File: src/rtl/scan_test_ctrl.sv
// Purpose : tester-side driver for one muxed-D scan chain plus the PIs/POs of a
//           circuit under test. Patterns arrive over valid/ready. Each pattern is
//           shifted in, captured for one cycle, then unloaded and compared while
//           the next pattern shifts in. A final flush unloads the last response.
// Latency : per pattern 1 LOAD cycle (no stall) + CHAIN_LEN SHIFT + 1 CAPTURE;
//           the last pattern adds CHAIN_LEN FLUSH cycles, then one DONE cycle.
// Backpressure: pat_ready is high only in LOAD. A missing pat_valid holds the
//           controller in LOAD with SE=0, so no scan data moves.
//
// Ports:
//   CK, RST_N            clock (rising edge) and synchronous active-low reset
//   start                begins a session; honoured only in IDLE/DONE
//   pat_valid/pat_ready  pattern handshake; pat_last marks the session's final pattern
//   pat_scan             scan state to load, bit i -> flop i
//   pat_pi               primary inputs applied for capture
//   exp_po, exp_scan     expected PO at capture and expected captured chain state
//   SE, SI, SO           scan enable, serial in, serial out (flop N-1)
//   PI, PO               primary inputs driven / primary outputs observed
//   busy, done, pass     session status; done pulses once, pass holds until next start
//   fail_cnt             failing patterns (saturating)
//   first_fail           index of first failing pattern, all-ones if none
//   pat_cnt              patterns captured this session
module scan_test_ctrl #(
  parameter int CHAIN_LEN = 3,
  parameter int NUM_PI    = 4,
  parameter int NUM_PO    = 1,
  parameter int CNT_W     = 16
) (
  input  logic                 CK,
  input  logic                 RST_N,
  input  logic                 start,
  input  logic                 pat_valid,
  output logic                 pat_ready,
  input  logic                 pat_last,
  input  logic [CHAIN_LEN-1:0] pat_scan,
  input  logic [NUM_PI-1:0]    pat_pi,
  input  logic [NUM_PO-1:0]    exp_po,
  input  logic [CHAIN_LEN-1:0] exp_scan,
  output logic                 SE,
  output logic                 SI,
  input  logic                 SO,
  output logic [NUM_PI-1:0]    PI,
  input  logic [NUM_PO-1:0]    PO,
  output logic                 busy,
  output logic                 done,
  output logic                 pass,
  output logic [CNT_W-1:0]     fail_cnt,
  output logic [CNT_W-1:0]     first_fail,
  output logic [CNT_W-1:0]     pat_cnt
);

  localparam int              BW       = (CHAIN_LEN > 1) ? $clog2(CHAIN_LEN) : 1;
  localparam logic [BW-1:0]   BIT_LAST = BW'(CHAIN_LEN - 1);
  localparam logic [CNT_W-1:0] CNT_MAX = '1;

  typedef enum logic [2:0] {
    S_IDLE,
    S_LOAD,
    S_SHIFT,
    S_CAPTURE,
    S_FLUSH,
    S_DONE
  } state_t;

  state_t                state_q, state_d;
  logic [BW-1:0]         bit_cnt_q, bit_cnt_d;
  // Shift-in data: MSB is presented on SI, register shifts left each SHIFT cycle,
  // so flop N-1's value goes out first and ends up deepest in the chain.
  logic [CHAIN_LEN-1:0]  si_sr_q, si_sr_d;
  logic                  last_q, last_d;
  logic [NUM_PO-1:0]     exp_po_q, exp_po_d;
  logic [CHAIN_LEN-1:0]  exp_scan_q, exp_scan_d;
  logic [NUM_PI-1:0]     pi_q, pi_d;
  // Response of the previously captured pattern, compared MSB-first against SO.
  logic [CHAIN_LEN-1:0]  cmp_sr_q, cmp_sr_d;
  logic                  pend_q, pend_d;
  logic                  pend_fail_q, pend_fail_d;
  logic [CNT_W-1:0]      pend_idx_q, pend_idx_d;
  logic [CNT_W-1:0]      pat_cnt_q, pat_cnt_d;
  logic [CNT_W-1:0]      fail_cnt_q, fail_cnt_d;
  logic [CNT_W-1:0]      first_fail_q, first_fail_d;
  logic                  pass_q, pass_d;
  logic                  done_q, done_d;

  logic                  unload_step;
  logic                  bit_bad;

  always_comb begin
    state_d      = state_q;
    bit_cnt_d    = bit_cnt_q;
    si_sr_d      = si_sr_q;
    last_d       = last_q;
    exp_po_d     = exp_po_q;
    exp_scan_d   = exp_scan_q;
    pi_d         = pi_q;
    cmp_sr_d     = cmp_sr_q;
    pend_d       = pend_q;
    pend_fail_d  = pend_fail_q;
    pend_idx_d   = pend_idx_q;
    pat_cnt_d    = pat_cnt_q;
    fail_cnt_d   = fail_cnt_q;
    first_fail_d = first_fail_q;
    pass_d       = pass_q;
    done_d       = 1'b0;
    pat_ready    = 1'b0;
    SE           = 1'b0;
    SI           = 1'b0;
    unload_step  = 1'b0;
    bit_bad      = 1'b0;

    case (state_q)
      S_IDLE, S_DONE: begin
        if (start) begin
          state_d      = S_LOAD;
          pat_cnt_d    = '0;
          fail_cnt_d   = '0;
          first_fail_d = '1;
          pass_d       = 1'b0;
          pend_d       = 1'b0;
          pend_fail_d  = 1'b0;
        end else if (state_q == S_DONE) begin
          state_d = S_IDLE;
        end
      end

      S_LOAD: begin
        pat_ready = 1'b1;
        if (pat_valid) begin
          si_sr_d    = pat_scan;
          pi_d       = pat_pi;
          exp_po_d   = exp_po;
          exp_scan_d = exp_scan;
          last_d     = pat_last;
          bit_cnt_d  = '0;
          state_d    = S_SHIFT;
        end
      end

      S_SHIFT: begin
        SE          = 1'b1;
        SI          = si_sr_q[CHAIN_LEN-1];
        si_sr_d     = si_sr_q << 1;
        unload_step = 1'b1;
        if (bit_cnt_q == BIT_LAST) begin
          state_d = S_CAPTURE;
        end else begin
          bit_cnt_d = bit_cnt_q + 1'b1;
        end
      end

      S_CAPTURE: begin
        // The previous response was fully unloaded in SHIFT, so the compare
        // registers are free to take this pattern's expectation.
        pat_cnt_d   = pat_cnt_q + 1'b1;
        pend_d      = 1'b1;
        pend_fail_d = (PO != exp_po_q);
        pend_idx_d  = pat_cnt_q;
        cmp_sr_d    = exp_scan_q;
        bit_cnt_d   = '0;
        state_d     = last_q ? S_FLUSH : S_LOAD;
      end

      S_FLUSH: begin
        SE          = 1'b1;
        unload_step = 1'b1;
        if (bit_cnt_q == BIT_LAST) begin
          state_d = S_DONE;
          done_d  = 1'b1;
        end else begin
          bit_cnt_d = bit_cnt_q + 1'b1;
        end
      end

      default: begin
        state_d = S_IDLE;
      end
    endcase

    // Unload compare shared by SHIFT and FLUSH. The fail flag accumulates over
    // the whole pattern so a pattern with several bad bits counts once.
    if (unload_step && pend_q) begin
      bit_bad  = (SO != cmp_sr_q[CHAIN_LEN-1]);
      cmp_sr_d = cmp_sr_q << 1;
      if (bit_cnt_q == BIT_LAST) begin
        pend_d      = 1'b0;
        pend_fail_d = 1'b0;
        if (pend_fail_q || bit_bad) begin
          if (fail_cnt_q != CNT_MAX) begin
            fail_cnt_d = fail_cnt_q + 1'b1;
          end
          if (fail_cnt_q == '0) begin
            first_fail_d = pend_idx_q;
          end
        end
      end else begin
        pend_fail_d = pend_fail_q | bit_bad;
      end
    end

    // Verdict uses the count including the final unloaded pattern.
    if (state_q == S_FLUSH && bit_cnt_q == BIT_LAST) begin
      pass_d = (fail_cnt_d == '0);
    end
  end

  always_ff @(posedge CK) begin
    if (!RST_N) begin
      state_q      <= S_IDLE;
      bit_cnt_q    <= '0;
      si_sr_q      <= '0;
      last_q       <= 1'b0;
      exp_po_q     <= '0;
      exp_scan_q   <= '0;
      pi_q         <= '0;
      cmp_sr_q     <= '0;
      pend_q       <= 1'b0;
      pend_fail_q  <= 1'b0;
      pend_idx_q   <= '0;
      pat_cnt_q    <= '0;
      fail_cnt_q   <= '0;
      first_fail_q <= '1;
      pass_q       <= 1'b0;
      done_q       <= 1'b0;
    end else begin
      state_q      <= state_d;
      bit_cnt_q    <= bit_cnt_d;
      si_sr_q      <= si_sr_d;
      last_q       <= last_d;
      exp_po_q     <= exp_po_d;
      exp_scan_q   <= exp_scan_d;
      pi_q         <= pi_d;
      cmp_sr_q     <= cmp_sr_d;
      pend_q       <= pend_d;
      pend_fail_q  <= pend_fail_d;
      pend_idx_q   <= pend_idx_d;
      pat_cnt_q    <= pat_cnt_d;
      fail_cnt_q   <= fail_cnt_d;
      first_fail_q <= first_fail_d;
      pass_q       <= pass_d;
      done_q       <= done_d;
    end
  end

  assign PI         = pi_q;
  assign busy       = (state_q == S_LOAD) || (state_q == S_SHIFT) ||
                      (state_q == S_CAPTURE) || (state_q == S_FLUSH);
  assign done       = done_q;
  assign pass       = pass_q;
  assign fail_cnt   = fail_cnt_q;
  assign first_fail = first_fail_q;
  assign pat_cnt    = pat_cnt_q;

endmodule
File: config.mk
export PLATFORM = asap7
export DESIGN_NAME = scan_test_ctrl
export DESIGN_NICKNAME = d
export VERILOG_FILES = /design/src/rtl/scan_test_ctrl.sv
export SDC_FILE = /design/constraint.sdc
export NUM_CORES = 1
export LEC_CHECK = 0
export BUFFER_PORTS_ARGS = -buffer_cell BUFx2_ASAP7_75t_R
export CAP_MARGIN = 25
export CORE_UTILIZATION = 48
export CORNER = WC
export CTS_BUF_LIST = BUFx8_ASAP7_75t_R
export DETAILED_ROUTE_END_ITERATION = 6
export PLACE_DENSITY = 0.73
export SLEW_MARGIN = 20
export SYNTH_ARGS = -nofsm -noshare
export SYNTH_HDL_FRONTEND = slang
export SYNTH_SLANG_ARGS = --single-unit
File: constraint.sdc
# times in ps, capacitances in fF
create_clock -name CK -period 520 [get_ports CK]
set_input_delay 52 -clock CK [delete_from_list [all_inputs] [get_ports CK]]
set_output_delay 52 -clock CK [all_outputs]
set_load 1 [all_outputs]
File: asap7_excerpts/config.mk
# Excerpt of asap7/config.mk
# A value set with ?= is a default, which the design's own settings replace.
export DONT_USE_CELLS          = *x1p*_ASAP7* *xp*_ASAP7*
export DONT_USE_CELLS          += SDF* ICG*
export PLACE_DENSITY ?= 0.60
export MIN_ROUTING_LAYER       ?= M2
export MIN_CLK_ROUTING_LAYER   ?= M4
export MAX_ROUTING_LAYER       ?= M7
File: asap7_excerpts/tech.lef
# Excerpt of asap7/lef/asap7_tech_1x_201209.lef
LAYER M2
  TYPE ROUTING ;
  DIRECTION HORIZONTAL ;
  WIDTH 0.018 ;
  PITCH 0.045 0.036 ;
END M2
LAYER M3
  TYPE ROUTING ;
  DIRECTION VERTICAL ;
  PITCH 0.036 ;
  WIDTH 0.018 ;
END M3
LAYER M4
  TYPE ROUTING ;
  DIRECTION HORIZONTAL ;
  PITCH 0.048 ;
  WIDTH 0.024 ;
END M4
LAYER M5
  TYPE ROUTING ;
  DIRECTION VERTICAL ;
  PITCH 0.048 ;
  WIDTH 0.024 ;
END M5
LAYER M6
  TYPE ROUTING ;
  DIRECTION HORIZONTAL ;
  PITCH 0.064 ;
  WIDTH 0.032 ;
END M6
LAYER M7
  TYPE ROUTING ;
  DIRECTION VERTICAL ;
  PITCH 0.064 ;
  WIDTH 0.032 ;
  TYPE ROUTING ;
  DIRECTION VERTICAL ;
END M7
# Excerpt of asap7/lef/asap7sc7p5t_28_R_1x_220121a.lef
SITE asap7sc7p5t
  CLASS CORE ;
  SIZE 0.054 BY 0.270 ;
END asap7sc7p5t
File: asap7_excerpts/setRC.tcl
# Excerpt of asap7/setRC.tcl
# Resistance in kohm and capacitance in fF, per um of wire. Final timing uses extracted values instead.
set_layer_rc -layer M2 -resistance 4.62311E-02 -capacitance 1.84542E-01
set_layer_rc -layer M3 -resistance 3.63251E-02 -capacitance 1.53955E-01
set_layer_rc -layer M4 -resistance 2.03083E-02 -capacitance 1.89434E-01
set_layer_rc -layer M5 -resistance 1.93005E-02 -capacitance 1.71593E-01
set_layer_rc -layer M6 -resistance 1.18619E-02 -capacitance 1.76146E-01
set_layer_rc -layer M7 -resistance 1.25311E-02 -capacitance 1.47030E-01
set_wire_rc -signal -resistance 3.23151E-02 -capacitance 1.73323E-01
set_wire_rc -clock -resistance 5.13971E-02 -capacitance 1.44549E-01
File: asap7_excerpts/cells.lib
/* Parts of the Liberty data used for synthesis and timing (excerpt, values as in the source). It
   holds, for a selection of cell families, the type with the most total area after synthesis of the
   first run. Some cells of the worst setup path after synthesis of the first run are included.
   Delay tables are given for some arcs of that path, cut to the rows and columns near its slews and
   loads. Of an arc's conditions, only those that set its delay on the path are kept. Further tables
   are examples, with their first few index points only. Units and nominal conditions, the same in
   each file, are given once. Everything else is left out. */
/* asap7/lib/NLDM/asap7sc7p5t_AO_RVT_SS_nldm_211120.lib.gz */
library (asap7sc7p5t_AO_RVT_SS_nldm_211120) {
  delay_model : table_lookup;
  capacitive_load_unit (1,ff);
  leakage_power_unit : "1pW";
  time_unit : "1ps";
  voltage_unit : "1V";
  nom_temperature : 100;
  nom_voltage : 0.63;
  operating_conditions (PVT_0P63V_100C) {
    process : 1;
    temperature : 100;
    voltage : 0.63;
  }
  lu_table_template (delay_template_7x7_x1) {
    variable_1 : input_net_transition;
    variable_2 : total_output_net_capacitance;
  }
  cell (AOI211x1_ASAP7_75t_R) {
    area : 0.17496;
    pin (Y) {
      direction : output;
      function : "(!A1 * !B * !C) + (!A2 * !B * !C)";
      timing () {
        related_pin : "B";
        timing_sense : negative_unate;
        timing_type : combinational;
        when : "(!A1 * A2 * !C)";
        cell_rise (delay_template_7x7_x1) {
          index_1 ("10, 20, 40, 80");
          index_2 ("0.72, 1.44");
          values ( \
            "20.5107, 27.4455", \
            "22.7881, 29.7859", \
            "26.772, 34.2965", \
            "31.9448, 41.0821" \
          );
        }
      }
    }
    pin (A1) {
      direction : input;
      capacitance : 0.760731;
    }
    pin (A2) {
      direction : input;
      capacitance : 0.842862;
    }
    pin (B) {
      direction : input;
      capacitance : 0.820116;
    }
    pin (C) {
      direction : input;
      capacitance : 0.904409;
    }
  }
}
/* asap7/lib/NLDM/asap7sc7p5t_INVBUF_RVT_SS_nldm_220122.lib.gz */
library (asap7sc7p5t_INVBUF_RVT_SS_nldm_211120) {
  lu_table_template (delay_template_7x7_x1) {
    variable_1 : input_net_transition;
    variable_2 : total_output_net_capacitance;
  }
  cell (BUFx6f_ASAP7_75t_R) {
    area : 0.1458;
    pin (Y) {
      direction : output;
      function : "A";
      timing () {
        related_pin : "A";
        timing_sense : positive_unate;
        timing_type : combinational;
        cell_fall (delay_template_7x7_x1) {
          index_1 ("10, 20, 40");
          index_2 ("2.88, 5.76");
          values ( \
            "25.3251, 28.6431", \
            "28.8082, 32.1925", \
            "35.6888, 39.0962" \
          );
        }
      }
    }
    pin (A) {
      direction : input;
      capacitance : 1.11924;
    }
  }
}
/* asap7/lib/NLDM/asap7sc7p5t_OA_RVT_SS_nldm_211120.lib.gz */
library (asap7sc7p5t_OA_RVT_SS_nldm_211120) {
  lu_table_template (delay_template_7x7_x1) {
    variable_1 : input_net_transition;
    variable_2 : total_output_net_capacitance;
  }
  cell (OA211x2_ASAP7_75t_R) {
    area : 0.11664;
    pin (Y) {
      direction : output;
      function : "(A1 * B * C) + (A2 * B * C)";
      timing () {
        related_pin : "A2";
        timing_sense : positive_unate;
        timing_type : combinational;
        cell_fall (delay_template_7x7_x1) {
          index_1 ("20, 40, 80");
          index_2 ("1.44, 2.88");
          values ( \
            "52.4528, 58.554", \
            "58.2497, 64.3504", \
            "70.5449, 76.6304" \
          );
        }
      }
    }
    pin (A1) {
      direction : input;
      capacitance : 0.452518;
    }
    pin (A2) {
      direction : input;
      capacitance : 0.481403;
    }
    pin (B) {
      direction : input;
      capacitance : 0.364942;
    }
    pin (C) {
      direction : input;
      capacitance : 0.375156;
    }
  }
}
/* asap7/lib/NLDM/asap7sc7p5t_SEQ_RVT_SS_nldm_220123.lib */
library (asap7sc7p5t_SEQ_RVT_SS_nldm_220123) {
  lu_table_template (delay_template_7x7) {
    variable_1 : input_net_transition;
    variable_2 : total_output_net_capacitance;
  }
  power_lut_template (passive_power_template_7x1) {
    variable_1 : input_transition_time;
  }
  cell (DFFHQNx1_ASAP7_75t_R) {
    area : 0.2916;
    leakage_power () {
      value : 3148.24;
    }
    pin (QN) {
      direction : output;
      function : "IQN";
      timing () {
        related_pin : "CLK";
        timing_sense : non_unate;
        timing_type : rising_edge;
        cell_fall (delay_template_7x7) {
          index_1 ("5, 10, 20");
          index_2 ("0.72, 1.44, 2.88");
          values ( \
            "68.9433, 77.2515, 90.3294", \
            "70.7562, 79.0601, 92.1511", \
            "74.375, 82.6789, 95.7604" \
          );
        }
      }
    }
    pin (CLK) {
      direction : input;
      capacitance : 0.446638;
      internal_power () {
        when : "(!D * !QN)";
        fall_power (passive_power_template_7x1) {
          index_1 ("5, 10");
          values ( \
            "0.451302, 0.449199" \
          );
        }
      }
    }
    pin (D) {
      direction : input;
      capacitance : 0.524726;
    }
    ff (IQN,IQNN) {
      clocked_on : "CLK";
      next_state : "!D";
    }
  }
}
/* asap7/lib/NLDM/asap7sc7p5t_SIMPLE_RVT_SS_nldm_211120.lib.gz */
library (asap7sc7p5t_SIMPLE_RVT_SS_nldm_211120) {
  lu_table_template (delay_template_7x7_x1) {
    variable_1 : input_net_transition;
    variable_2 : total_output_net_capacitance;
  }
  cell (AND3x1_ASAP7_75t_R) {
    area : 0.08748;
    leakage_power () {
      value : 1507.8;
    }
    pin (Y) {
      direction : output;
      function : "(A * B * C)";
    }
    pin (A) {
      direction : input;
      capacitance : 0.548668;
    }
    pin (B) {
      direction : input;
      capacitance : 0.511133;
    }
    pin (C) {
      direction : input;
      capacitance : 0.510343;
    }
  }
  cell (AND4x1_ASAP7_75t_R) {
    area : 0.10206;
    pin (Y) {
      direction : output;
      function : "(A * B * C * D)";
      timing () {
        related_pin : "D";
        timing_sense : positive_unate;
        timing_type : combinational;
        cell_rise (delay_template_7x7_x1) {
          index_1 ("10, 20, 40, 80");
          index_2 ("0.72, 1.44, 2.88");
          values ( \
            "44.5257, 51.027, 62.0362", \
            "46.4281, 52.9465, 63.9305", \
            "49.7909, 56.275, 67.2258", \
            "55.1889, 61.8948, 73.0476" \
          );
        }
      }
    }
    pin (A) {
      direction : input;
      capacitance : 0.553061;
    }
    pin (B) {
      direction : input;
      capacitance : 0.510941;
    }
    pin (C) {
      direction : input;
      capacitance : 0.507309;
    }
    pin (D) {
      direction : input;
      capacitance : 0.526481;
    }
  }
  cell (NAND2x1_ASAP7_75t_R) {
    area : 0.08748;
    leakage_power () {
      value : 1019.9;
    }
    pin (Y) {
      direction : output;
      function : "(!A) + (!B)";
    }
    pin (A) {
      direction : input;
      capacitance : 0.924899;
    }
    pin (B) {
      direction : input;
      capacitance : 0.924444;
    }
  }
  cell (OR3x1_ASAP7_75t_R) {
    area : 0.08748;
    pin (Y) {
      direction : output;
      function : "(A) + (B) + (C)";
      timing () {
        related_pin : "A";
        timing_sense : positive_unate;
        timing_type : combinational;
        cell_fall (delay_template_7x7_x1) {
          index_1 ("10, 20, 40");
          index_2 ("1.44, 2.88, 5.76");
          values ( \
            "46.5391, 55.5728, 71.062", \
            "48.7517, 57.772, 73.2835", \
            "54.2611, 63.2867, 78.7947" \
          );
        }
      }
    }
    pin (A) {
      direction : input;
      capacitance : 0.549179;
    }
    pin (B) {
      direction : input;
      capacitance : 0.510903;
    }
    pin (C) {
      direction : input;
      capacitance : 0.511424;
    }
  }
}
**After elaboration in Yosys (flattened, before gate mapping)**

Index checks and enable logic that the tools add are counted.

- Equality and inequality tests: 16
- $add $sub $neg: 3
- Bitwise operators: 2
- Muxes and demuxes: 42
- Reduce and logical (&&, ||, !) cells: 27

Operators with widths:

| kind | number |
|---|---|
| 2-to-1 mux 16 bit | 13 |
| adder 16 x 1 -> 16 bit, second input constant | 2 |
| zero test 16 bit | 2 |
| one-hot mux 16 bit (2 select lines) | 1 |
| 2-to-1 mux 3 bit | 9 |
| != test 16 bit, second input constant | 1 |
| one-hot mux 3 bit (5 select lines) | 1 |
| 2-to-1 mux 1 bit | 12 |
| AND reduction 2 bit | 6 |
| != test 2 bit, second input constant | 5 |
| nonzero test 2 bit | 5 |
| == test 3 x 2 -> 1 bit, second input constant | 2 |
| == test 3 bit, second input constant | 2 |
| != test 3 bit, second input constant | 2 |
| one-hot mux 2 bit (3 select lines) | 1 |
| one-hot mux 3 bit (2 select lines) | 1 |
| nonzero test 3 bit | 2 |
| OR reduction 2 bit | 3 |
| logical OR 1 bit | 4 |
| 2-to-1 mux 2 bit | 2 |
| one-hot mux 1 bit (2 select lines) | 2 |
| AND reduction 4 bit | 1 |
| == test 3 x 1 -> 1 bit, second input constant | 1 |
| zero test 3 bit | 1 |
| 7 further kinds | 9 |

- Bits in registers: 88
- Logic and storage cells: 107
- Bits of input ports: 18

**Longest topological paths before layout**

Gate-level depths: netlist of the first run.

- Depth after elaboration: 9
- Mapped depth: 11

**Worst setup path after synthesis of the first run**

OpenSTA, ideal clock, no wires.

- Kind: reg-to-reg
- Start point: reg fail_cnt_q[0] (netlist: fail_cnt[0])
- End point: reg pass_q (netlist: pass)
- Buffers on the path: 3
- Library setup time: 28.1 ps
- Stages on the path, launching flop included: 12
- Path slack: -29.2 ps
- Data arrival time: 521.1 ps
- Period minus slack after synthesis: 549.2 ps
- Cells stage by stage: DFFHQNx1 > BUFx6f > OR5x1 > BUFx6f > OR3x1 > OA211x2 > BUFx6f > AND3x1 > OR3x1 > AOI211x1 > AND4x1 > AO21x2

- Word-level cells in the longest chain between the ends: 8
- Elaborated cells on any way between the ends: 10

RTL lines:

| element | line | source |
|---|---|---|
| from (decl) | 80 | `logic [CNT_W-1:0] fail_cnt_q, fail_cnt_d;` |
| from (signal assigned) | 237 | `fail_cnt_q <= fail_cnt_d;` |
| parallel branches: the longest is 5 deep, another holds adder 16 x 1 -> 16 bit | -- |  |
| 2-to-1 mux 16 bit (*) | 181 | `if (unload_step && pend_q) begin` |
| zero test 16 bit (*) | 202 | `pass_d = (fail_cnt_d == '0);` |
| 2-to-1 mux 1 bit (*) | 201 | `if (state_q == S_FLUSH && bit_cnt_q == BIT_LAST) begin` |
| to (signal assigned) | 239 | `pass_q <= pass_d;` |
| to (decl) | 82 | `logic pass_q, pass_d;` |

Every way passes the cells marked *.
A chain may end at the register's enable or synchronous reset.

**Worst setup path in the final report of the first run**

- Start point: reg state_q[1]
- End point: reg pass_q (netlist: pass)

- Word-level cells in the longest chain between the ends: 9
- Elaborated cells on any way between the ends: 19

RTL lines:

| element | line | source |
|---|---|---|
| from (decl) | 65 | `state_t state_q, state_d;` |
| from (signal assigned) | 225 | `state_q <= state_d;` |
| == test 3 bit / zero test 3 bit (equally long branches) | 111 | `case (state_q)` |
| OR reduction 2 bit | 111 |  |
| 2-to-1 mux 16 bit | 111 |  |
| 2-to-1 mux 16 bit | 188 | `if (fail_cnt_q != CNT_MAX) begin` |
| 2-to-1 mux 16 bit | 187 | `if (pend_fail_q \|\| bit_bad) begin` |
| 2-to-1 mux 16 bit | 184 | `if (bit_cnt_q == BIT_LAST) begin` |
| 2-to-1 mux 16 bit | 181 |  |
| zero test 16 bit | 202 |  |
| 2-to-1 mux 1 bit | 201 |  |

Several ways; a longest one is shown, not always the timed one.

**Use of the excerpt's cells after synthesis of the first run**

Cells by type:

| library cell | number | area of all instances (sq um) |
|---|---|---|
| DFFHQNx1 | 88 | 25.661 |
| NAND2x1 | 58 | 5.074 |
| AND3x1 | 45 | 3.937 |
| OA211x2 | 30 | 3.499 |
| OR3x1 | 30 | 2.624 |
| AND4x1 | 10 | 1.021 |
| BUFx6f | 3 | 0.437 |
| AOI211x1 | 2 | 0.350 |
| other types (23) | 289 | 23.853 |
| all cells | 555 | 66.456 |

**Worst setup path after synthesis of the first run, arc by arc**

OpenSTA, ideal clock, no wires.

- Kind: reg-to-reg
- Launch clock arrival: 0.0 ps

Arcs:

| library cell | pins | edge in and out | input slew (ps) | fanout | load (fF) | cell delay (ps) | output arrival (ps) |
|---|---|---|---|---|---|---|---|
| DFFHQNx1 | CLK to QN | rise to fall | 0.0 | 1 | 1.12 | 71.7 | 71.7 |
| BUFx6f | A to Y | fall to fall | 35.8 | 8 | 4.20 | 35.8 | 107.5 |
| OR5x1 | A to Y | fall to fall | 15.0 | 1 | 1.12 | 63.9 | 171.5 |
| BUFx6f | A to Y | fall to fall | 30.9 | 8 | 5.75 | 35.9 | 207.4 |
| OR3x1 | A to Y | fall to fall | 17.3 | 4 | 2.00 | 51.7 | 259.1 |
| OA211x2 | A2 to Y | fall to fall | 31.7 | 2 | 1.61 | 56.5 | 315.6 |
| BUFx6f | A to Y | fall to fall | 25.4 | 10 | 5.41 | 33.6 | 349.3 |
| AND3x1 | C to Y | fall to fall | 16.6 | 1 | 0.51 | 25.1 | 374.4 |
| OR3x1 | B to Y | fall to fall | 11.1 | 2 | 1.31 | 48.3 | 422.7 |
| AOI211x1 | B to Y | fall to rise | 24.8 | 1 | 0.53 | 21.8 | 444.5 |
| AND4x1 | D to Y | rise to rise | 34.6 | 1 | 0.51 | 47.0 | 491.6 |
| AO21x2 | A1 to Y | rise to rise | 20.3 | 1 | 0.52 | 29.6 | 521.1 |

- Data arrival time: 521.1 ps
- Data required time: 491.9 ps
- Path slack: -29.2 ps

==> key figures, run 1 <==
Placed design
  – HPWL after detailed placement: 999.6 um
  – Number of buffers inserted by port buffering: 75
  – Final weighted congestion in routability-driven placement: 0.5934

Logic synthesis
  – Most frequently used flop master after synthesis: DFFHQNx1_ASAP7_75t_R
  – Synthesized area per cell: 0.1197 um^2
  – Mapped Nets: 573
  – Proportion of synthesized chip area in sequential cells: 38.61%
  – Arithmetic-cell share of the synthesized area counting full adders, half adders and majority gates: 0%
  – Area fraction in compound gates after synthesis: 17.77%
  – Yosys warning count: 1
  – Cell area after synthesis: 66.46 um^2
  – Post-synthesis simple-gate area fraction: 29.51%
  – Flop and latch count out of synthesis: 88
  – Number of instances in the synthesized netlist: 555
  – Fraction of synthesized cell area in xor and xnor cells: 2.677%
  – Ys async rst share: 0%
  – Largest family of logic cells by synthesized area: simple AND/OR/NAND/NOR gates
  – Count of cell types in the netlist: 31

Drt
  – Total wire length: 1329 um
  – Count of vias placed by the detailed router: 4889
  – Wirelength per Cell: 1.823 um
  – Number of iterations in the first detailed-routing pass: 4
  – Detailed-routed wire length on M4: 103 um
  – Antenna viol nets, final: 0
  – DRC Markers: 0
  – Total routed wire length on the M2 layer: 560 um
  – Amount of wire on M3 after detailed routing: 634 um
  – Vias per cell: 6.706
  – Initial drt markers: 135

Clock network
  – Number of buffers created by CTS: 9
  – Post-cts hold buffer count: 0
  – Root buffer cell: BUFx8_ASAP7_75t_R
  – Clock input transition at the sequential cells of the worst setup and hold paths: 27 ps
  – TritonCTS clock tree: built
  – Worst-case clock buffer depth: 2
  – Latest clock arrival within the worst-skew pair: 77 ps
  – Maximum level of the CTS H-tree: 3
  – Number of sinks driven by the clock tree: 88

Timing
  – RSZ-0062 raised after global routing: yes
  – Max-slew headroom at the worst pin: 42.88%
  – Minimum clock period: 531.1 ps
  – Share of the clock period used by the worst path after layout: 102.1%
  – Worst Max-Slew Pin Slew: 182.8 ps
  – Final hold violation count: 0
  – Accumulated negative setup slack: -11.08 ps
  – WHS: 23.24 ps
  – Least setup slack across all paths after layout: -11.08 ps
  – Setup violations, final: 1
  – Top achievable clock speed: 1.883 GHz
  – Count of pins over their slew limit: 0
  – Setup Skew: 4.982 ps

Setup path
  – WS Path Type: flip-flop to flip-flop
  – Required time worst endpoint: 578 ps
  – Crit path DAT: 589 ps
  – Kind of end point of the critical path: flip-flop
  – Type of origin of the critical path: flip-flop
  – Critical-path maximum fanout: 6

Die
  – Cell Rows: 43
  – Die H: 13.77 um
  – Area of the core region: 136.0 um^2
  – I/O Pins: 76
  – Die X: 13.77 um
  – Die area: 189.5 um^2
  – Initial standard-cell utilization of the core: 48.85%

GRT
  – Global-route usage over all layers: 8.482%
  – Overflow after GRT: 0
  – Pin count of the biggest net entering global routing: 43
  – Number of global-route vias before repair: 4560
  – Wire length of the first global-routing pass: 2144 um

Outcome
  – Outcome: complete, but fails checks
  – Violations in the final reports: setup timing

Final layout
  – Net count of the finished layout: 656
  – Final cell utilization of the core: 56.54%
  – Commonest non-fill, non-tap cell in the layout: BUFx2_ASAP7_75t_R
  – Layout filler cell count: 696
  – Count of antenna diodes in the layout: 0
  – Highest-count cells in the layout ignoring fill and taps: BUFx2_ASAP7_75t_R (118), DFFHQNx1_ASAP7_75t_R (88), INVx1_ASAP7_75t_R (68)
  – Growth of design area from synthesis to finish: 15.75%
  – Fraction of final layout cells with drive strength greater than 1: 37.79%

Power
  – Worst vdd ir: 1.980 mV
  – Power density over the cells: 3998 mW/mm^2
  – Leakage power figure: 1.094 uW

Job
  – # Max-Cap Violations: 0

Worst hold path
  – Min-delay worst type: input port to flip-flop
==> synth_stat cells (all sizes together), types with 10 or more instances <==
| cell type | number | area [um^2] |
|---|---|---|
| OA211 | 30 | 3.499 |
| INV | 69 | 3.033 |
| NAND2 | 58 | 5.074 |
| DFFHQN | 88 | 25.66 |
| OR2 | 10 | 0.8748 |
| AND2 | 24 | 2.100 |
| OA21 | 15 | 1.531 |
| AND4 | 10 | 1.021 |
| NOR2 | 23 | 2.012 |
| BUF | 59 | 4.564 |
| OR3 | 30 | 2.624 |
| AND3 | 45 | 3.937 |
| AO21 | 43 | 3.776 |
==> sequential cells by signal, indices dropped and copies added, names as in the netlist <==
signal and cells:
first_fail 16, pend_fail_q 1, exp_scan_q 3, pat_cnt 16, cmp_sr_q 3, bit_cnt_q 2, done 1, last_q 1
pend_idx_q 16, exp_po_q 1, si_sr_q 3, PI 4, fail_cnt 16, pend_q 1, pass 1, state_q 3
==> metal layers <==
layer	vias to the layer above	GRT usage (%)	share of wire, %
M3	244	16.69	48
M6	0	0	0
M5	0	2.010	2.3
M2	2599	20.05	42
M7	-	0	0
M1	1993	-	-
M4	53	2.610	7.8
==> kinds of logic after synthesis <==
family	Yosys count
buffers and inverters	128
AOI/OAI and AO/OA	111
DFF	88
xor gates and xnor gates	11
and+or+nand+nor	217
==> final cells by class <==
| class | instances | area (um^2) | area share (%) |
|---|---|---|---|
| multi-input combinational | 339 | 33.33 | 43.33 |
| tap | 86 | 2.508 | 3.260 |
| clock buffer | 11 | 1.925 | 2.502 |
| sequential | 88 | 25.66 | 33.36 |
| inverter | 69 | 3.033 | 3.942 |
| clock inverter | 5 | 0.6707 | 0.8719 |
| timing repair buffer | 131 | 9.798 | 12.74 |
==> final timing paths <==
path,end,slack [ps],cells after the start,startpoint
setup / recovery,pass$_SDFFE_PN0P_,-11,9,state_q[1]$_SDFFE_PN0P_
hold / removal,exp_scan_q[0]$_SDFFE_PN0P_,23,2,exp_scan[0]
setup reg to reg,pass$_SDFFE_PN0P_,-11,9,state_q[1]$_SDFFE_PN0P_
hold reg to reg,pend_idx_q[15]$_SDFFE_PN0P_,94,1,pat_cnt[15]$_SDFFE_PN0P_
==> worst max-delay path, cell delays in order (launching register included) <==
cell	delay (ps)
DFFHQNx1_ASAP7_75t_R	104
XNOR2x1_ASAP7_75t_R	46
OR5x1_ASAP7_75t_R	84
AO211x2_ASAP7_75t_R	45
BUFx6f_ASAP7_75t_R	31
NOR2x1_ASAP7_75t_R	23
XNOR2x2_ASAP7_75t_R	61
NAND2x1_ASAP7_75t_R	20
AND5x1_ASAP7_75t_R	66
AO21x2_ASAP7_75t_R	32
==> where the power goes <==
group	leakage [uW]	switching (uW)	internal (uW)
clock	0.0439	57.8	60.5
sequential	0.235	1.63	161
combinational	0.815	14.0	11.4
total	1.09	73.4	233
==> through the flow <==
step	std cells	worst slack [ps]	total power (uW)	cell area, um^2
4_1_cts	722	-7.288	308.8	76.18
3_5_place_dp	706	-7.103	194.8	73.54
5_1_grt	729	-19.14	314.5	76.92
6_report	729	-11.08	307.5	76.92
2_1_floorplan	555	-29.21	190.5	66.47
3_3_place_gp	706	-3.137	194.4	73.54
==> what timing repair did <==
action	in CTS	in global routing
gates resized for setup	3	2
setup endpoints to repair	2	17
pin swaps	1	9
endpoints found under the hold margin	0	0
setup buffers	0	7
No activity file was read; power rests on OpenSTA's default activity.
==> run 2, diff against run 1 <==
CORE_UTILIZATION = 54   (was 48)
PLACE_DENSITY = 0.8   (was 0.73)
==> key figures, run 2 (synthesized netlist as in run 1, its figures left out) <==
Setup path
  – Reg-to-Reg Start: fail_cnt[4]$_SDFF_PN0_
  – End of the critical path: pass$_SDFFE_PN0P_
  – Reg-to-reg critical path endpoint: pass$_SDFFE_PN0P_
  – WS Path Type: flip-flop to flip-flop
  – Crit path DAT: 581 ps (-8 ps)
  – Number of cells traversed by the worst register-to-register path: 8 (-1)
  – Worst setup path startpoint: fail_cnt[4]$_SDFF_PN0_
  – Type of origin of the critical path: flip-flop
  – Minimum setup slack among reg-to-reg paths: 2 ps (+13 ps)
  – Required time worst endpoint: 583 ps (+5 ps)
  – Kind of end point of the critical path: flip-flop
  – Critical-path maximum fanout: 10 (+4)

Timing
  – Final hold violation count: 0 (unchanged)
  – RSZ-0062 raised after global routing: yes
  – Minimum clock period: 517.8 ps (-13.32 ps)
  – Setup violations, final: 0 (-1)
  – Setup Skew: 4.707 ps (-0.2754 ps)
  – Count of pins over their slew limit: 0 (unchanged)
  – Share of the clock period used by the worst path after layout: 99.57% (-2.6 points)
  – Top achievable clock speed: 1.931 GHz (+2.6%)
  – WHS: 22.64 ps (-0.6032 ps)
  – Worst Max-Slew Pin Slew: 231.5 ps (+48.75 ps)
  – Max-slew headroom at the worst pin: 27.64% (-15 points)

Die
  – Area of the core region: 119.0 um^2 (-13%)
  – Die area: 171.4 um^2 (-9.5%)
  – I/O Pins: 76 (unchanged)
  – Die H: 13.09 um (-4.9%)
  – Cell Rows: 40 (-7.0%)
  – Die X: 13.09 um (-4.9%)
  – Initial standard-cell utilization of the core: 55.86% (+7.0 points)

Final layout
  – Sequential Area: 25.66 um^2 (unchanged)
  – Final cell utilization of the core: 63.50% (+7.0 points)
  – Fraction of final layout cells with drive strength greater than 1: 36.65% (-1.1 points)
  – Post-layout instance area: 75.55 um^2 (-1.8%)
  – Area used by multi-input combinational logic: 33.33 um^2 (unchanged)
  – Finished Layout Cells: 713 (-2.2%)
  – Highest-count cells in the layout ignoring fill and taps: BUFx2_ASAP7_75t_R (115), DFFHQNx1_ASAP7_75t_R (88), INVx1_ASAP7_75t_R (69)
  – Growth of design area from synthesis to finish: 13.69%
  – Count of antenna diodes in the layout: 0 (unchanged)
  – Net count of the finished layout: 646 (-1.5%)
  – Layout filler cell count: 647 (-7.0%)
  – Commonest non-fill, non-tap cell in the layout: BUFx2_ASAP7_75t_R

Placed design
  – Post-place instance area: 73.25 um^2 (-0.40%)
  – HPWL after detailed placement: 977.2 um (-2.2%)
  – Final weighted congestion in routability-driven placement: 0.5397 (-9.0%)
  – Number of buffers inserted by port buffering: 75 (unchanged)
  – Placed Cells incl. Taps: 697 (-1.3%)

Power
  – Worst vdd ir: 2.066 mV (+4.4%)
  – Switching power: 71.46 uW (-2.6%)
  – Power share of the clock group: 36.8% (-1.7 points)
  – Comb power frac: 8.8% (+0.3 points)
  – Internal Dissipation: 227.1 uW (-2.6%)
  – Part of the total power dissipated in sequential elements: 54.4% (+1.4 points)
  – Leakage power figure: 1.069 uW (-2.3%)
  – Switching part of the total: 23.85% (about the same)
  – Overall power: 299.6 uW (-2.6%)
  – Power density over the cells: 3965 mW/mm^2 (-0.81%)

Clock network
  – Worst-case clock buffer depth: 2 (unchanged)
  – TritonCTS clock tree: built
  – Cells resized by post-CTS repair: 0 (-3)
  – Root buffer cell: BUFx8_ASAP7_75t_R
  – Number of sinks driven by the clock tree: 88 (unchanged)
  – Post-cts hold buffer count: 0 (unchanged)
  – Clock input transition at the sequential cells of the worst setup and hold paths: 26 ps (about the same)
  – Number of post-CTS setup repair buffers: 0 (unchanged)
  – Maximum level of the CTS H-tree: 3 (unchanged)
  – Latest clock arrival within the worst-skew pair: 78 ps (about the same)
  – Number of buffers created by CTS: 9 (unchanged)

Drt
  – Initial drt markers: 99 (-27%)
  – Number of iterations in the first detailed-routing pass: 4 (unchanged)
  – DRC Markers: 0 (unchanged)
  – Vias per cell: 6.830 (+1.8%)
  – Total wire length: 1309 um (-1.5%)
  – Wirelength per Cell: 1.836 um (+0.71%)
  – Antenna viol nets, final: 0 (unchanged)
  – Count of vias placed by the detailed router: 4870 (-0.39%)

GRT
  – Global-route usage over all layers: 9.634% (+1.2 points)
  – Pin count of the biggest net entering global routing: 42 (-2.3%)
  – Number of global-route vias before repair: 4576 (+0.35%)
  – Overflow after GRT: 0 (unchanged)
  – Wire length of the first global-routing pass: 2128 um (-0.75%)

Job
  – # Max-Cap Violations: 0 (unchanged)

Outcome
  – Outcome: finished, final reports clean

Worst hold path
  – Min-delay worst type: input port to flip-flop
[run 2: final cells by class]
| type | instances | share of cell area (%) |
|---|---|---|
| inverters | 69 | 4.014 |
| well taps | 80 | 3.088 |
| multi-input cells | 339 | 44.11 |
| clock inverters | 6 | 0.5596 |
| clock buffers | 10 | 2.316 |
| flip-flops and latches | 88 | 33.96 |
| repair buffers | 121 | 11.95 |
[run 2: metrics by stage]
| stage | worst slack [ps] | TNS (ps) |
|---|---|---|
| floorplan | -29.21 | -29.21 |
| global placement | 12.86 | 0 |
| detailed placement | 3.220 | 0 |
| CTS | 7.295 | 0 |
| global route | -7.133 | -7.133 |
| finish | 2.240 | 0 |
[run 2: how the worst min path moves through the flow]
| stage | from | end | slack, ps | cells after the start |
|---|---|---|---|---|
| finish | pat_pi[3] | PI[3]$_SDFFE_PN0P_ | 23 | 2 |
| global route | pat_pi[2] | PI[2]$_SDFFE_PN0P_ | 18 | 2 |
| global placement | pat_cnt[13]$_SDFFE_PN0P_ | pend_idx_q[13]$_SDFFE_PN0P_ | 93 | 1 |
| CTS | pat_pi[3] | PI[3]$_SDFFE_PN0P_ | 22 | 2 |
| detailed placement | pat_cnt[13]$_SDFFE_PN0P_ | pend_idx_q[13]$_SDFFE_PN0P_ | 95 | 1 |
| floorplan | RST_N | done$_SDFF_PN0_ | 58 | 1 |
[run 2: power groups by stage]
stage / registers (uW) / clock network, uW / logic [uW]
finish: 163 / 110 / 26.2
global route: 163 / 116 / 27.5
CTS: 163 / 111 / 26.3
detailed placement: 169 / 0 / 26.2
global placement: 169 / 0 / 25.8
floorplan: 168 / 0 / 22.2
[run 2: worst max-delay path, stage by stage (launching register included)]
cell and delay, ps:
DFFHQNx1_ASAP7_75t_R 83, OR5x1_ASAP7_75t_R 99, NOR3x1_ASAP7_75t_R 30, AO211x2_ASAP7_75t_R 69
BUFx3_ASAP7_75t_R 47, AO32x1_ASAP7_75t_R 39, AND4x1_ASAP7_75t_R 44, AND5x1_ASAP7_75t_R 58
AO21x2_ASAP7_75t_R 32
[run 2: metal layers]
layer  wire length, um  up-vias  GRT usage (%)
M7                   0        -              0
M5                  47        0          3.498
M2                 494     2555          21.90
M3                 628      293          18.78
M4                 139       50          3.127
M1                   -     1972              -
M6                   0        0              0
==> run 3, diff against run 2 <==
BUFFER_PORTS_ARGS = unset   (was -buffer_cell BUFx2_ASAP7_75t_R)
CAP_MARGIN = 20   (was 25)
CORE_UTILIZATION = 65   (was 54)
DONT_BUFFER_PORTS = 1   (was unset)
PLACE_DENSITY = 0.84   (was 0.8)
clock period = 595 ps   (was 520 ps; I/O delays follow)
==> key figures, run 3 (synthesized netlist as in run 1, its figures left out) <==
Setup path
  – WS Path Type: flip-flop to flip-flop
  – End of the critical path: pass$_SDFFE_PN0P_
  – Worst setup path startpoint: fail_cnt[4]$_SDFF_PN0_
  – Critical path buffers and inverters: 0 (-1)
  – Type of origin of the critical path: flip-flop
  – Kind of end point of the critical path: flip-flop
  – Critical-path maximum fanout: 17 (+7)
  – Minimum setup slack among reg-to-reg paths: 38 ps (+35 ps)
  – CP top delay family: simple AND/OR/NAND/NOR gates
  – Cell type of the slowest stage on the worst timing path: OR5x1_ASAP7_75t_R
  – Cell chain of the critical path: OR5x1 > NOR3x1 > AO211x2 > NOR2x1 > XNOR2x2 > NAND2x1 > AND5x1 > AO21x2
  – Reg-to-Reg Start: fail_cnt[4]$_SDFF_PN0_
  – Reg-to-reg critical path endpoint: pass$_SDFFE_PN0P_
  – Crit path DAT: 618 ps (+37 ps)
  – Required time worst endpoint: 656 ps (+73 ps)
  – Largest stage delay on the critical path: 106 ps (+7 ps)
  – Cell count along the critical path: 8 (unchanged)
  – Number of cells traversed by the worst register-to-register path: 8 (unchanged)

Timing
  – Worst Max-Slew Pin Slew: 222.0 ps (-9.539 ps)
  – Minimum clock period: 557.3 ps (+39.51 ps)
  – Final hold violation count: 0 (unchanged)
  – RSZ-0062 raised after global routing: no
  – Least setup slack across all paths after layout: 37.73 ps (+35.49 ps)
  – Count of pins over their slew limit: 0 (unchanged)
  – Setup Skew: 4.978 ps (+0.2707 ps)
  – Top achievable clock speed: 1.794 GHz (-7.1%)
  – WHS: 4.723 ps (-17.92 ps)
  – Max-slew headroom at the worst pin: 30.62% (+3.0 points)
  – Share of the clock period used by the worst path after layout: 93.66% (-5.9 points)
  – Setup violations, final: 0 (unchanged)
  – Accumulated negative setup slack: 0 ps (unchanged)

Clock network
  – Number of sinks driven by the clock tree: 88 (unchanged)
  – Latest clock arrival within the worst-skew pair: 78 ps (about the same)
  – Clock input transition at the sequential cells of the worst setup and hold paths: 27 ps (about the same)
  – Maximum level of the CTS H-tree: 3 (unchanged)
  – Number of buffers created by CTS: 9 (unchanged)
  – TritonCTS clock tree: built
  – Root buffer cell: BUFx8_ASAP7_75t_R
  – Worst-case clock buffer depth: 2 (unchanged)
  – Cells resized by post-CTS repair: 0 (unchanged)

Final layout
  – Net count of the finished layout: 551 (-15%)
  – Highest-count cells in the layout ignoring fill and taps: DFFHQNx1_ASAP7_75t_R (88), INVx1_ASAP7_75t_R (69), NAND2x1_ASAP7_75t_R (58)
  – Final cell utilization of the core: 68.48% (+5.0 points)
  – Commonest non-fill, non-tap cell in the layout: DFFHQNx1_ASAP7_75t_R
  – Finished Layout Cells: 612 (-14%)
  – Count of antenna diodes in the layout: 0 (unchanged)
  – Growth of design area from synthesis to finish: 3.400%
  – Fraction of final layout cells with drive strength greater than 1: 25.28% (-11 points)

Placed design
  – Setup Slack @ Placement: 43.73 ps (+40.51 ps)
  – HPWL after detailed placement: 906.6 um (-7.2%)
  – Final weighted congestion in routability-driven placement: 0.6140 (+14%)
  – Number of buffers inserted by port buffering: 0 (-100%)
  – Placed Cells incl. Taps: 590 (-15%)

Die
  – Die area: 146.7 um^2 (-14%)
  – Area of the core region: 100.3 um^2 (-16%)
  – Die X: 12.11 um (-7.5%)
  – I/O Pins: 76 (unchanged)
  – Cell Rows: 37 (-7.5%)
  – Die H: 12.11 um (-7.5%)
  – Initial standard-cell utilization of the core: 66.23% (+10 points)

GRT
  – Pin count of the biggest net entering global routing: 42 (unchanged)
  – Global-route usage over all layers: 10.57% (+0.94 points)
  – Number of global-route vias before repair: 4182 (-8.6%)
  – Overflow after GRT: 0 (unchanged)
  – Wire length of the first global-routing pass: 2016 um (-5.3%)

Drt
  – Total wire length: 1289 um (-1.5%)
  – Wirelength per Cell: 2.106 um (+15%)
  – DRC Markers: 0 (unchanged)
  – Vias per cell: 7.453 (+9.1%)
  – Initial drt markers: 174 (+76%)
  – Count of vias placed by the detailed router: 4561 (-6.3%)
  – Number of iterations in the first detailed-routing pass: 4 (unchanged)
  – Antenna viol nets, final: 0 (unchanged)

Power
  – Comb power frac: 7.3% (-1.5 points)
  – Switching part of the total: 23.28% (-0.57 points)
  – Switching power: 61.13 uW (-14%)
  – Power share of the clock group: 38.4% (+1.6 points)
  – Part of the total power dissipated in sequential elements: 54.3% (about the same)
  – Power density over the cells: 3822 mW/mm^2 (-3.6%)
  – Leakage power figure: 0.9100 uW (-15%)
  – Worst vdd ir: 1.609 mV (-22%)
  – Internal Dissipation: 200.6 uW (-12%)

Worst hold path
  – Min-delay worst type: input port to flip-flop
  – Startpoint of the lowest-slack hold path: pat_pi[0]

Job
  – # Max-Cap Violations: 0 (unchanged)

Outcome
  – Outcome: finished, final reports clean
-- run 3: changes by cell type in the layout (fill, tap and decap cells not counted), sizes merged --
cell,before,now
BUF,131,37
INV,75,74
-- run 3: power groups by stage --
stage / Clock (uW) / Combinational [uW] / Sequential [uW]
2_1_floorplan: 0 / 19.4 / 147
3_3_place_gp: 0 / 16.9 / 147
3_5_place_dp: 0 / 17.1 / 148
4_1_cts: 101 / 18.5 / 143
5_1_grt: 106 / 20.0 / 143
6_report: 101 / 19.2 / 143
-- run 3: how the worst min path moves through the flow --
stage / cells after the start / endpoint / slack (ps)
2_1_floorplan: 1 / done$_SDFF_PN0_ / 65
3_3_place_gp: 1 / first_fail[2]$_SDFF_PN1_ / 65
3_5_place_dp: 1 / first_fail[0]$_SDFF_PN1_ / 59
4_1_cts: 1 / PI[1]$_SDFFE_PN0P_ / 5
5_1_grt: 1 / PI[1]$_SDFFE_PN0P_ / 0.5
6_report: 1 / PI[0]$_SDFFE_PN0P_ / 5
-- run 3: area by class of cell --
class                   instances  area (um^2)
repair buffers                 26        2.362
inverters                      69        3.033
clock inverters                 5       0.3791
multi-input cells             339        33.20
fillers                       497        31.62
well taps                      74        2.158
flip-flops and latches         88        25.66
clock buffers                  11        1.925
-- run 3: what timing repair did --
| action | CTS | global route |
|---|---|---|
| endpoints found under the hold margin | 35 | 0 |
| setup buffers | 0 | 0 |
| hold buffers | 2 | 0 |
-- run 3: per-layer routing --
metal,wire (um),vias up,global-route usage [%]
M4,154,61,4.188
M3,614,315,21.08
M7,0,-,0
M5,48,0,3.494
M2,471,2403,22.99
M6,0,0,0
M1,-,1782,-
-- run 3: per-stage QoR --
stage	power (uW)	instance area, um^2
floorplan	166.6	66.46
global placement	164.4	65.51
detailed placement	164.7	65.51
CTS	261.8	67.96
global route	268.5	68.72
finish	262.6	68.72
